[src/rtl/gate_bist_ctrl_pkg.sv]
// Shared encodings for the universal-gate BIST sequencer: expected-function
// selects, FSM states and a busy-state decode.
package gate_bist_ctrl_pkg;

   localparam logic [1:0] OP_NAND = 2'b00;
   localparam logic [1:0] OP_NOR  = 2'b01;
   localparam logic [1:0] OP_AND  = 2'b10;
   localparam logic [1:0] OP_OR   = 2'b11;

   typedef enum logic [2:0] {
      ST_IDLE   = 3'd0,
      ST_APPLY  = 3'd1,
      ST_SETTLE = 3'd2,
      ST_SAMPLE = 3'd3,
      ST_DONE   = 3'd4
   } state_t;

   function automatic logic is_busy(input state_t s);
      return (s == ST_APPLY) || (s == ST_SETTLE) || (s == ST_SAMPLE);
   endfunction

endpackage

[src/rtl/gate_bist_ctrl_golden.sv]
// Golden reference for the gate under test: maps the latched function select
// and the applied vector to the bit the gate should produce.
module gate_golden
   import gate_bist_ctrl_pkg::*;
(
   input  logic [1:0] op,
   input  logic       a,
   input  logic       b,
   output logic       expected
);

   always_comb begin
      case (op)
         OP_NAND: expected = ~(a & b);
         OP_NOR:  expected = ~(a | b);
         OP_AND:  expected = a & b;
         OP_OR:   expected = a | b;
         default: expected = 1'b0;
      endcase
   end

endmodule

[src/rtl/gate_bist_ctrl.sv]
// Exhaustive-vector BIST sequencer for one 2-input universal gate: applies
// 00..11, waits a settle interval, samples and scores against the golden gate.
module gate_bist_ctrl
   import gate_bist_ctrl_pkg::*;
#(
   parameter int SETTLE_CYCLES = 2,
   parameter int LOOPS         = 1,
   parameter int ERR_W         = 8
) (
   input  logic             clk,
   input  logic             rst,
   input  logic             start,
   input  logic             abort,
   input  logic [1:0]       op_sel,
   input  logic             dut_out,
   output logic             inp1,
   output logic             inp2,
   output logic             busy,
   output logic             done,
   output logic             pass,
   output logic [3:0]       fail_vec,
   output logic [ERR_W-1:0] err_count
);

   localparam int CNT_W  = (SETTLE_CYCLES > 1) ? $clog2(SETTLE_CYCLES) : 1;
   localparam int LOOP_W = (LOOPS > 1) ? $clog2(LOOPS) : 1;
   localparam logic [CNT_W-1:0]  SETTLE_LOAD = CNT_W'((SETTLE_CYCLES > 0) ? SETTLE_CYCLES - 1 : 0);
   localparam logic [LOOP_W-1:0] LOOP_LAST   = LOOP_W'(LOOPS - 1);

   state_t            state_q, state_d;
   logic [1:0]        op_q, op_d;
   logic [1:0]        vec_q, vec_d;
   logic [LOOP_W-1:0] loop_q, loop_d;
   logic [CNT_W-1:0]  cnt_q, cnt_d;
   logic [1:0]        inp_q, inp_d;
   logic              busy_q, busy_d;
   logic              done_q, done_d;
   logic              pass_q, pass_d;
   logic [3:0]        fail_q, fail_d;
   logic [ERR_W-1:0]  err_q, err_d;
   logic              expected_s;

   gate_golden u_golden (
      .op       (op_q),
      .a        (inp_q[1]),
      .b        (inp_q[0]),
      .expected (expected_s)
   );

   always_ff @(posedge clk) begin
      if (rst) begin
         state_q <= ST_IDLE;
         op_q    <= 2'b00;
         vec_q   <= 2'b00;
         loop_q  <= '0;
         cnt_q   <= '0;
         inp_q   <= 2'b00;
         busy_q  <= 1'b0;
         done_q  <= 1'b0;
         pass_q  <= 1'b0;
         fail_q  <= 4'b0000;
         err_q   <= '0;
      end else begin
         state_q <= state_d;
         op_q    <= op_d;
         vec_q   <= vec_d;
         loop_q  <= loop_d;
         cnt_q   <= cnt_d;
         inp_q   <= inp_d;
         busy_q  <= busy_d;
         done_q  <= done_d;
         pass_q  <= pass_d;
         fail_q  <= fail_d;
         err_q   <= err_d;
      end
   end

   // Abort outranks every busy-state transition, including the SAMPLE exit.
   always_comb begin
      state_d = state_q;
      case (state_q)
         ST_IDLE: begin
            if (start) state_d = ST_APPLY;
            else       state_d = ST_IDLE;
         end
         ST_APPLY: begin
            if (abort)                   state_d = ST_IDLE;
            else if (SETTLE_CYCLES == 0) state_d = ST_SAMPLE;
            else                         state_d = ST_SETTLE;
         end
         ST_SETTLE: begin
            if (abort)                state_d = ST_IDLE;
            else if (cnt_q == '0)     state_d = ST_SAMPLE;
            else                      state_d = ST_SETTLE;
         end
         ST_SAMPLE: begin
            if (abort)                                        state_d = ST_IDLE;
            else if ((vec_q == 2'd3) && (loop_q == LOOP_LAST)) state_d = ST_DONE;
            else                                              state_d = ST_APPLY;
         end
         ST_DONE: state_d = ST_IDLE;
         default: state_d = ST_IDLE;
      endcase
   end

   // Outputs are computed from the next state so every port comes straight off a flop.
   always_comb begin
      op_d   = op_q;
      vec_d  = vec_q;
      loop_d = loop_q;
      cnt_d  = cnt_q;
      pass_d = pass_q;
      fail_d = fail_q;
      err_d  = err_q;
      case (state_q)
         ST_IDLE: begin
            if (start) begin
               op_d   = op_sel;
               vec_d  = 2'b00;
               loop_d = '0;
               pass_d = 1'b0;
               fail_d = 4'b0000;
               err_d  = '0;
            end else begin
               op_d = op_q;
            end
         end
         ST_APPLY:  cnt_d = SETTLE_LOAD;
         ST_SETTLE: begin
            if (cnt_q != '0) cnt_d = cnt_q - CNT_W'(1);
            else             cnt_d = cnt_q;
         end
         ST_SAMPLE: begin
            if (!abort) begin
               if (dut_out != expected_s) begin
                  fail_d[vec_q] = 1'b1;
                  if (err_q != '1) err_d = err_q + ERR_W'(1);
                  else             err_d = err_q;
               end else begin
                  err_d = err_q;
               end
               vec_d = vec_q + 2'd1;
               if (vec_q == 2'd3) loop_d = loop_q + LOOP_W'(1);
               else               loop_d = loop_q;
            end else begin
               vec_d = vec_q;
            end
         end
         default: ;
      endcase
      if (is_busy(state_q) && abort) pass_d = 1'b0;
      else if (state_d == ST_DONE)   pass_d = (fail_d == 4'b0000);
      else                           pass_d = pass_d;
      busy_d = is_busy(state_d);
      done_d = (state_d == ST_DONE);
      inp_d  = busy_d ? vec_d : 2'b00;
   end

   assign inp1      = inp_q[1];
   assign inp2      = inp_q[0];
   assign busy      = busy_q;
   assign done      = done_q;
   assign pass      = pass_q;
   assign fail_vec  = fail_q;
   assign err_count = err_q;

endmodule

[config.mk]
export PLATFORM = asap7
export DESIGN_NAME = gate_bist_ctrl
export DESIGN_NICKNAME = d
export VERILOG_FILES = /design/src/rtl/gate_bist_ctrl_pkg.sv /design/src/rtl/gate_bist_ctrl_golden.sv /design/src/rtl/gate_bist_ctrl.sv
export SDC_FILE = /design/constraint.sdc
export NUM_CORES = 1
export LEC_CHECK = 0
export ABC_CLOCK_PERIOD_IN_PS = 370
export BUFFER_PORTS_ARGS = -buffer_cell BUFx2_ASAP7_75t_R
export CORE_MARGIN = 3
export CORE_UTILIZATION = 52
export CORNER = TC
export CTS_CLUSTER_DIAMETER = 50
export DETAILED_ROUTE_END_ITERATION = 8
export PLACE_DENSITY = 0.76
export SYNTH_ARGS = -nofsm -noshare
export SYNTH_HDL_FRONTEND = slang
export SYNTH_SLANG_ARGS = --single-unit
[constraint.sdc]
# times in ps, capacitances in fF
create_clock -name clk -period 370 [get_ports clk]
set_input_delay 18.5 -clock clk [delete_from_list [all_inputs] [get_ports clk]]
set_output_delay 18.5 -clock clk [all_outputs]
set_load 3 [all_outputs]
==> flow_summary.toml, run 1 <==
[status]
status = "complete, no violations"

[clock_network]
cts_root_buf = "BUFx2"
cts_tree = "built"
cts_setup_buffers = 0
clock_path_buffers = 2
cts_made_buffers = 3
clk_pin_slew_ps = 46
cts.sinks = 25
ctsHtreeMaxLevel = 1
clkLatencyLatePin_ps = 52

[drt]
drt_first_iter_violations = 27
ant_nets = 0
via_per_inst = 6.023
routed-via-count = 1331
wl_per_cell_um = 1.692
drc_errors = 0
wl_um = 374
dr.pass1.iters = 4

[flow_run]
drv_cap = 0

[global_routing]
grt_pass1_vias = 1311
grt_pass1_wl_um = 604
grt_max_degree = 18
globalRouteTotalUtil = 0.03115
grt_overflow = 0

[timing]
worst_pin_slew_ps = 91.32
hold_ws_ps = 2.251
rsz0062_at_grt = "false"
finalCritPeriodShare = 0.8083
setup_viol = 0
finalClockSkew_ps = 5.261
drv_slew = 0
fmax_mhz = 3344
fin_tns_setup_ps = 0
finalWorstSetupSlack_ps = 70.95
hold_viol_final = 0
max-slew-margin-rel = 0.7146
period_needed_ps = 299.1

[floorplan]
rows = 21
initial_core_util = 0.5616
io_pins = 24
core_area_um2 = 33.99
fp.dieW_um = 12.06
die-area_um2 = 145.4
die-height_um = 12.06

[logic_synthesis]
ys_warn_count = 1
avgSynthCellArea_um2 = 0.1239
syn-num-nets = 161
syn_inst = 154
synth.distinct_cells = 33
yosysSeqAreaShare = 0.3820
async_flop_share = 0
ys_seq_elements = 25
synthFlopType = "DFFHQNx1"
syn-cell-area_um2 = 19.09

[setup_path]
reg2reg_depth = 5
regToRegStartpoint = "state_q[1]"
rrSetupSlack_ps = 71
r2r-end = "err_count[2]"
cp_max_fo = 8
required_ps = 411
crit_type = "reg -> reg"
critical_path.endpoint_type = "flip-flop"
critPathLaunchType = "flip-flop"
worstPathArrival_ps = 341

[placed_design]
pre_cts_ws_ps = 77.75
port_buffers = 23
gp_routability_congestion = 0.4880
placed_area_um2 = 21.49
post-dp-hpwl_um = 294.3

[finish]
drive_above_1_share = 0.3296
fin_nets = 187
syn_to_final_growth_pct = 17.19
final_cell_mix = "BUFx2, INVx1, DFFHQNx1, AO21x1, NOR2x1"
antenna_cells = 0
stdcell_area_um2 = 22.37
final_core_util = 0.6581
layout_commonest_cell = "BUFx2"

[power]
powerDensity_nw_per_um2 = 7157
ir_worst_vdd_mv = 2.884
leakage_nw = 20.36

[hold_path]
min_to = "err_count[1]"
hp-start = "rst"
hp-class = "in -> reg"
min_path_cells = 2
[worst max-delay path by stage]
stage / endpoint / start / cells after the start / slack, ps
5_1_grt: err_count[2] / state_q[1] / 5 / 66
4_1_cts: err_count[2] / state_q[1] / 5 / 74
2_1_floorplan: err_count[2] / op_q[1] / 6 / 90
3_5_place_dp: err_count[2] / state_q[1] / 5 / 78
6_report: err_count[2] / state_q[1] / 5 / 71
3_3_place_gp: err_count[2] / state_q[1] / 5 / 82
[worst max-delay path, stage by stage, from the launching register on]
cell and delay [ps]:
DFFHQNx1 86, INVx2 23, AND4x2 52, AO33x2 52, AND5x1 47, OA31x2 28
[final cells by class]
cell class                      instances  area [um^2]
Fill cell                             206        11.62
Multi-Input combinational cell         95        9.973
Sequential cell                        25        7.290
Timing Repair Buffer                   27        1.983
Inverter                               28        1.239
Tap cell                               42        1.225
Clock buffer                            4       0.6561
[flip-flops by register name, summed over array words and instances, names as in the netlist]
name       count
fail_vec       4
pass           1
loop_q         1
cnt_q          1
err_count      8
vec_q          2
op_q           2
inp_q          2
busy           1
state_q        3
[metal layers]
metal / routed length, um / up-vias / global-route usage / share of wire
M6: 0 / 0 / 0 / 0
M4: 35 / 16 / 0.01646 / 0.094
M7: 0 / - / 0 / 0
M3: 185 / 53 / 0.06436 / 0.49
M2: 134 / 694 / 0.05923 / 0.36
M5: 18 / 0 / 0.01097 / 0.048
M1: - / 568 / - / -
[metrics by stage]
stage | power, mW | cells
floorplan | 0.1002 | 154
global placement | 0.1020 | 214
detailed placement | 0.1021 | 214
CTS | 0.1606 | 221
global route | 0.1639 | 221
finish | 0.1601 | 221
[cell usage after synthesis (2+ instances only)]
cell type | number | area (um^2)
INVx1 | 27 | 1.181
AND5x1 | 2 | 0.2333
BUFx6f | 2 | 0.2916
XNOR2x2 | 3 | 0.4811
AOI21x1 | 8 | 0.9331
AO21x1 | 12 | 1.050
AND3x1 | 3 | 0.2624
AND2x2 | 5 | 0.4374
BUFx2 | 4 | 0.2916
OA211x2 | 2 | 0.2333
NOR2x1 | 12 | 1.050
AND4x1 | 2 | 0.2041
DFFHQNx1 | 25 | 7.290
NAND2x1 | 5 | 0.4374
AO22x1 | 2 | 0.2624
OR4x1 | 4 | 0.4082
OR2x2 | 2 | 0.1750
AOI211x1 | 2 | 0.3499
OA21x2 | 8 | 0.8165
OR3x1 | 11 | 0.9623
[timing repair]
| action | in CTS | in global routing |
|---|---|---|
| hold buffers | 3 | 0 |
| resized for setup | 0 | 0 |
| endpoints found under the hold margin | 3 | 0 |
[kinds of logic (layout without fill, tap and decap cells)]
logic type | Yosys count | in the layout | share of synthesized area
AO/OA/AOI/OAI | 39 | 39 | 0.2315
flip-flops | 25 | 25 | 0.3820
AND/OR/NAND/NOR | 51 | 51 | 0.2506
buffers and inverters | 34 | 59 | 0.09549
adder cells (fa/ha/maj) | 1 | 1 | 0.006875
XOR/XNOR | 4 | 4 | 0.03361
[power by group]
part | leakage [nW] | switching, mW | internal, mW | total, mW
sequential | 5.50 | 0.00141 | 0.0810 | 0.0824
combinational | 13.9 | 0.00938 | 0.00730 | 0.0167
clock | 0.921 | 0.0259 | 0.0352 | 0.0610
total | 20.4 | 0.0366 | 0.123 | 0.160
Note: power is estimated with default switching activity, not from simulation.
==> inputs of run 2 (changes only) <==
--- a/config.mk
+++ b/config.mk
@@ -5,10 +5,10 @@
 export SDC_FILE = /design/constraint.sdc
 export NUM_CORES = 1
 export LEC_CHECK = 0
-export ABC_CLOCK_PERIOD_IN_PS = 370
+export ABC_CLOCK_PERIOD_IN_PS = 270
 export BUFFER_PORTS_ARGS = -buffer_cell BUFx2_ASAP7_75t_R
 export CORE_MARGIN = 3
-export CORE_UTILIZATION = 52
+export CORE_UTILIZATION = 50
 export CORNER = TC
 export CTS_CLUSTER_DIAMETER = 50
 export DETAILED_ROUTE_END_ITERATION = 8
==> constraint.sdc (replaced) <==
# times in ps, capacitances in fF
create_clock -name clk -period 270 [get_ports clk]
set_input_delay 13.5 -clock clk [delete_from_list [all_inputs] [get_ports clk]]
set_output_delay 13.5 -clock clk [all_outputs]
set_load 3 [all_outputs]
==> flow_summary.toml, run 2 (synthesis gave the netlist of run 1 again) <==
[drt]
ant_nets = 0
drt_first_iter_violations = 36
wl_per_cell_um = 1.651
dr.pass1.iters = 2
routed-via-count = 1429
wl_um = 393
via_per_inst = 6.004
drc_errors = 0

[finish]
final_cell_mix = "BUFx2, INVx1, DFFHQNx1, BUFx3"
syn_to_final_growth_pct = 25.98
antenna_cells = 0
n_fill_cell = 184
drive_above_1_share = 0.3929
largest_register_ff_count = 8
layout_commonest_cell = "BUFx2"
fin_nets = 204
stdcell_area_um2 = 24.04

[power]
netSwitchingPower_uw = 51.54
intPower_uw = 171.7
leakage_nw = 23.37
seqPwrFrac = 0.502
clkPwrFrac = 0.377
sw_frac_of_total = 0.2308
ir_worst_vdd_mv = 3.488
p_comb_frac = 0.121
powerDensity_nw_per_um2 = 9287

[flow_run]
drv_cap = 0

[setup_path]
critical_path.endpoint_type = "flip-flop"
cp_max_fo = 8
rrSetupSlack_ps = 6
required_ps = 311
reg2reg_depth = 5
crit_path_start = "state_q[0]"
crit_type = "reg -> reg"
critPathLaunchType = "flip-flop"
r2r-end = "err_count[2]"
worstPathArrival_ps = 306
regToRegStartpoint = "state_q[0]"
endpoint = "err_count[2]"

[floorplan]
core_area_um2 = 34.60
die-height_um = 12.18
die-area_um2 = 148.3
initial_core_util = 0.5516
fp.dieW_um = 12.18
rows = 21
io_pins = 24

[timing]
hold_ws_ps = 3.770
max-slew-margin-rel = 0.8198
finalClockSkew_ps = 4.986
setup_viol = 0
drv_slew = 0
hold_viol_final = 0
period_needed_ps = 264.3
worst_pin_slew_ps = 57.66
rsz0062_at_grt = "false"
fmax_mhz = 3783
finalCritPeriodShare = 0.9790

[clock_network]
clk_pin_slew_ps = 46
clkLatencyLatePin_ps = 52
cts_resized = 0
cts_made_buffers = 3
cts_tree = "built"
ctsHtreeMaxLevel = 1
clock_path_buffers = 2
cts_root_buf = "BUFx2"
cts.sinks = 25

[placed_design]
post-dp-hpwl_um = 315.1
placed_area_um2 = 22.86
gp_routability_congestion = 0.4750
port_buffers = 23

[global_routing]
grt_pass1_wl_um = 635
grt_max_degree = 16
grt_overflow = 0
grt_pass1_vias = 1414
globalRouteTotalUtil = 0.03244

[status]
status = "complete, no violations"

[hold_path]
hp-class = "in -> reg"
==> run 2: cell count changes in the layout (fill, tap and decap cells not counted), sizes merged <==
cell | previous run | this run
BUF | 31 | 48
==> run 2: what timing repair did <==
action                     in CTS  in global routing
setup endpoints to repair       0                  2
hold buffers                    6                  0
hold endpoints to repair        9                  0
setup buffers                   0                  1
==> run 2: area by class of cell <==
cell class | count | area [um^2] | area share
multi-input combinational | 95 | 10.15 | 0.4221
sequential | 25 | 7.290 | 0.3032
timing repair buffer | 44 | 3.485 | 0.1449
inverter | 28 | 1.239 | 0.05155
tap | 42 | 1.225 | 0.05094
clock buffer | 4 | 0.6561 | 0.02729
==> run 2: how the worst min path moves through the flow <==
stage                   endpoint  cells after the start  start  slack [ps]
global placement    err_count[5]                      2    rst          44
global route          state_q[0]                      4  start           6
floorplan             state_q[1]                      2  abort          24
detailed placement  err_count[5]                      2    rst          44
CTS                   state_q[1]                      4  abort           4
finish                state_q[1]                      4  abort           4
==> run 2: power groups by stage <==
| stage | Combinational, mW | Sequential [mW] | Clock, mW |
|---|---|---|---|
| 6_report | 0.0271 | 0.112 | 0.0841 |
| 5_1_grt | 0.0284 | 0.112 | 0.0874 |
| 4_1_cts | 0.0267 | 0.112 | 0.0845 |
| 3_5_place_dp | 0.0251 | 0.117 | 0 |
| 3_3_place_gp | 0.0248 | 0.117 | 0 |
| 2_1_floorplan | 0.0200 | 0.117 | 0 |
==> run 2: per-stage QoR <==
step	util	power [mW]	worst slack [ps]	TNS [ps]	instances
finish	0.6949	0.2233	5.680	0	238
CTS	0.6924	0.2233	5.684	0	237
floorplan	-	0.1374	-4.409	-14.83	154
global route	0.6949	0.2281	0.1647	0	238
detailed placement	0.6608	0.1423	4.941	0	227
global placement	0.6608	0.1420	7.084	0	227
==> run 2: worst max-delay path: stages, from the launching register on <==
cell and delay, ps:
DFFHQNx1 62, INVx1 20, AND4x2 52, AO33x2 53, AND5x2 39, OA31x2 27
==> run 2: metal layers <==
layer	vias up	wire [um]	GRT usage
M3	65	191	0.06709
M5	0	15	0.009987
M7	-	0	0
M2	748	144	0.06291
M6	0	0	0
M1	602	-	-
M4	14	42	0.01753
==> inputs of run 3 (changes only) <==
--- a/config.mk
+++ b/config.mk
@@ -5,14 +5,15 @@
 export SDC_FILE = /design/constraint.sdc
 export NUM_CORES = 1
 export LEC_CHECK = 0
+export ABC_AREA = 1
 export ABC_CLOCK_PERIOD_IN_PS = 270
 export BUFFER_PORTS_ARGS = -buffer_cell BUFx2_ASAP7_75t_R
 export CORE_MARGIN = 3
-export CORE_UTILIZATION = 50
+export CORE_UTILIZATION = 45
 export CORNER = TC
 export CTS_CLUSTER_DIAMETER = 50
 export DETAILED_ROUTE_END_ITERATION = 8
-export PLACE_DENSITY = 0.76
+export PLACE_DENSITY = 0.69
 export SYNTH_ARGS = -nofsm -noshare
 export SYNTH_HDL_FRONTEND = slang
 export SYNTH_SLANG_ARGS = --single-unit
==> flow_summary.toml, run 3 <==
[timing]
setup_viol = 0
worst_pin_slew_ps = 99.81
period_needed_ps = 259.2
max-slew-margin-rel = 0.6881
finalCritPeriodShare = 0.9602
rsz0062_at_grt = "false"
fmax_mhz = 3857
fin_tns_setup_ps = 0
drv_slew = 0
hold_viol_final = 0
finalClockSkew_ps = 4.861

[clock_network]
cts_resized = 0
cts_root_buf = "BUFx2"
cts.sinks = 25
cts_tree = "built"
clock_path_buffers = 2
ctsHtreeMaxLevel = 1
clkLatencyLatePin_ps = 52
cts_made_buffers = 3
clk_pin_slew_ps = 45
cts_setup_buffers = 0

[setup_path]
regToRegStartpoint = "state_q[0]"
required_ps = 310
crit_type = "reg -> reg"
critPathLaunchType = "flip-flop"
worstPathArrival_ps = 299
cp.buffers_inverters = 1
critPathMaxStageDelay_ps = 80
slowest_stage = "DFFHQNx1"
path_delay_family = "simple AND/OR/NAND/NOR gates"
rrSetupSlack_ps = 11
r2r-end = "pass"
reg2reg_depth = 9
crit_chain = "NOR2x2 > NAND3x2 > BUFx3 > NOR2x1 > NAND2x1 > OAI21x1 > NOR2x1 > NAND2x1 > AOI21x1"
cp_max_fo = 3
critical_path.endpoint_type = "flip-flop"

[power]
leakage_nw = 24.87
ir_worst_vdd_mv = 1.931
powerDensity_nw_per_um2 = 7456
p_total_uw = 204.0

[finish]
layout_commonest_cell = "BUFx2"
n_fill_cell = 241
antenna_cells = 0
final_cell_mix = "BUFx2, DFFHQNx1, INVx1, OAI21x1, NAND2x1"
largest_register_ff_count = 8
fin_nets = 223
syn_to_final_growth_pct = 19.02
drive_above_1_share = 0.3442

[logic_synthesis]
yosysSeqAreaShare = 0.3171
synth_top_area_cell = "DFFHQNx1"
async_flop_share = 0
syn_inst = 179
syn-cell-area_um2 = 22.99
synth_area_leaders = "DFFHQNx1, OAI21x1, AOI21x1, NAND3x1, NAND2x1"
avgSynthCellArea_um2 = 0.1285
syn-num-nets = 186
ys_seq_elements = 25
synth_common_cells = "DFFHQNx1, INVx1, OAI21x1, NAND2x1, AOI21x1"
synth.distinct_cells = 28
synth_most_common_cell = "DFFHQNx1"
synthFlopType = "DFFHQNx1"
synth_top_area_share = 0.3171
ys_warn_count = 1

[global_routing]
grt_pass1_wl_um = 706
grtUsagem2 = 0.06798
grt_max_degree = 15
grt_overflow = 0
grt_use_m3 = 0.05867
grt_pass1_vias = 1496
grtUsagem4 = 0.01349
grt_busiest_layer = "M2"
globalRouteTotalUtil = 0.03115

[floorplan]
die-height_um = 13.15
fp.dieW_um = 13.15
die-area_um2 = 172.9
io_pins = 24
initial_core_util = 0.4815
core_area_um2 = 47.75
rows = 25

[placed_design]
post-dp-hpwl_um = 363
gp_routability_congestion = 0.4848
port_buffers = 23

[drt]
drt_first_iter_violations = 16
drc_errors = 0
ant_nets = 0
wl_um = 431
wl_per_cell_um = 1.626
via_per_inst = 5.728
dr.pass1.iters = 4
routed-via-count = 1518

[hold_path]
min_to = "err_count[4]"
min_path_cells = 3
hp-start = "rst"
hp-class = "in -> reg"

[status]
status = "complete, no violations"

[flow_run]
drv_cap = 0
==> run 3: cell count changes in the layout (fill, tap and decap cells not counted), moves of 6 or more <==
cell,change
OAI21x1,+18
AOI21x1,+8
INVx2,+7
BUFx3,-6
OR3x1,-8
AO21x1,-8
NAND2x1,+12
NAND3x1,+10
==> run 3: worst max path at each step <==
stage,from,end,depth (start not counted)
after floorplan,state_q[0],err_count[0],8
after global placement,state_q[0],pass,9
after detailed placement,state_q[0],pass,9
after CTS,state_q[0],pass,9
after global routing,state_q[0],pass,9
final,state_q[0],pass,9
==> run 3: metrics by stage <==
stage | hold slack (ps) | setup slack, ps | utilization | std cells | area, um^2
floorplan | 28.75 | 9.424 | - | 179 | 22.99
global placement | 49.76 | 18.00 | 0.5582 | 257 | 26.65
detailed placement | 49.83 | 12.68 | 0.5582 | 257 | 26.65
CTS | 3.134 | 9.968 | 0.5731 | 265 | 27.37
global route | 2.413 | 1.191 | 0.5731 | 265 | 27.37
finish | 3.717 | 10.75 | 0.5731 | 265 | 27.37
==> run 3: repair_timing <==
| action | CTS | global route |
|---|---|---|
| hold buffers | 4 | 0 |
| setup endpoints to repair | 0 | 1 |
| endpoints found under the hold margin | 13 | 0 |
==> run 3: logic make-up after synthesis <==
| logic type | Yosys count | share of synthesized area |
|---|---|---|
| DFF | 25 | 0.3171 |
| and+or+nand+nor | 67 | 0.3361 |
| AOI/OAI and AO/OA | 46 | 0.2276 |
| buffers and inverters | 37 | 0.09068 |
| xor gates and xnor gates | 4 | 0.02854 |
==> run 3: cell type report <==
type	instances	area, um^2	share of cell area
well taps	50	1.458	0.05328
inverters	32	1.618	0.05914
flip-flops and latches	25	7.290	0.2664
clock buffers	4	0.4228	0.01545
multi-input cells	117	13.62	0.4976
repair buffers	37	2.960	0.1082
==> run 3: where the power goes <==
group / total (mW) / switching, mW / internal (mW) / leakage (nW)
Combinational: 0.0285 / 0.0178 / 0.0107 / 18.9
Clock: 0.0620 / 0.0349 / 0.0271 / 0.512
Sequential: 0.114 / 0.00232 / 0.111 / 5.51
==> run 3: worst min-delay path, delay by kind of cell <==
family / cells / cell delay (ps)
buffers and inverters: 2 / 46
AO/OA/AOI/OAI: 1 / 13
==> run 3: per-layer routing <==
metal	wire (um)	part of all wire	vias to the layer above
M4	42	0.097	15
M2	174	0.40	785
M5	16	0.037	0
M6	0	0	0
M1	-	-	643
M3	197	0.46	75
M7	0	0	-
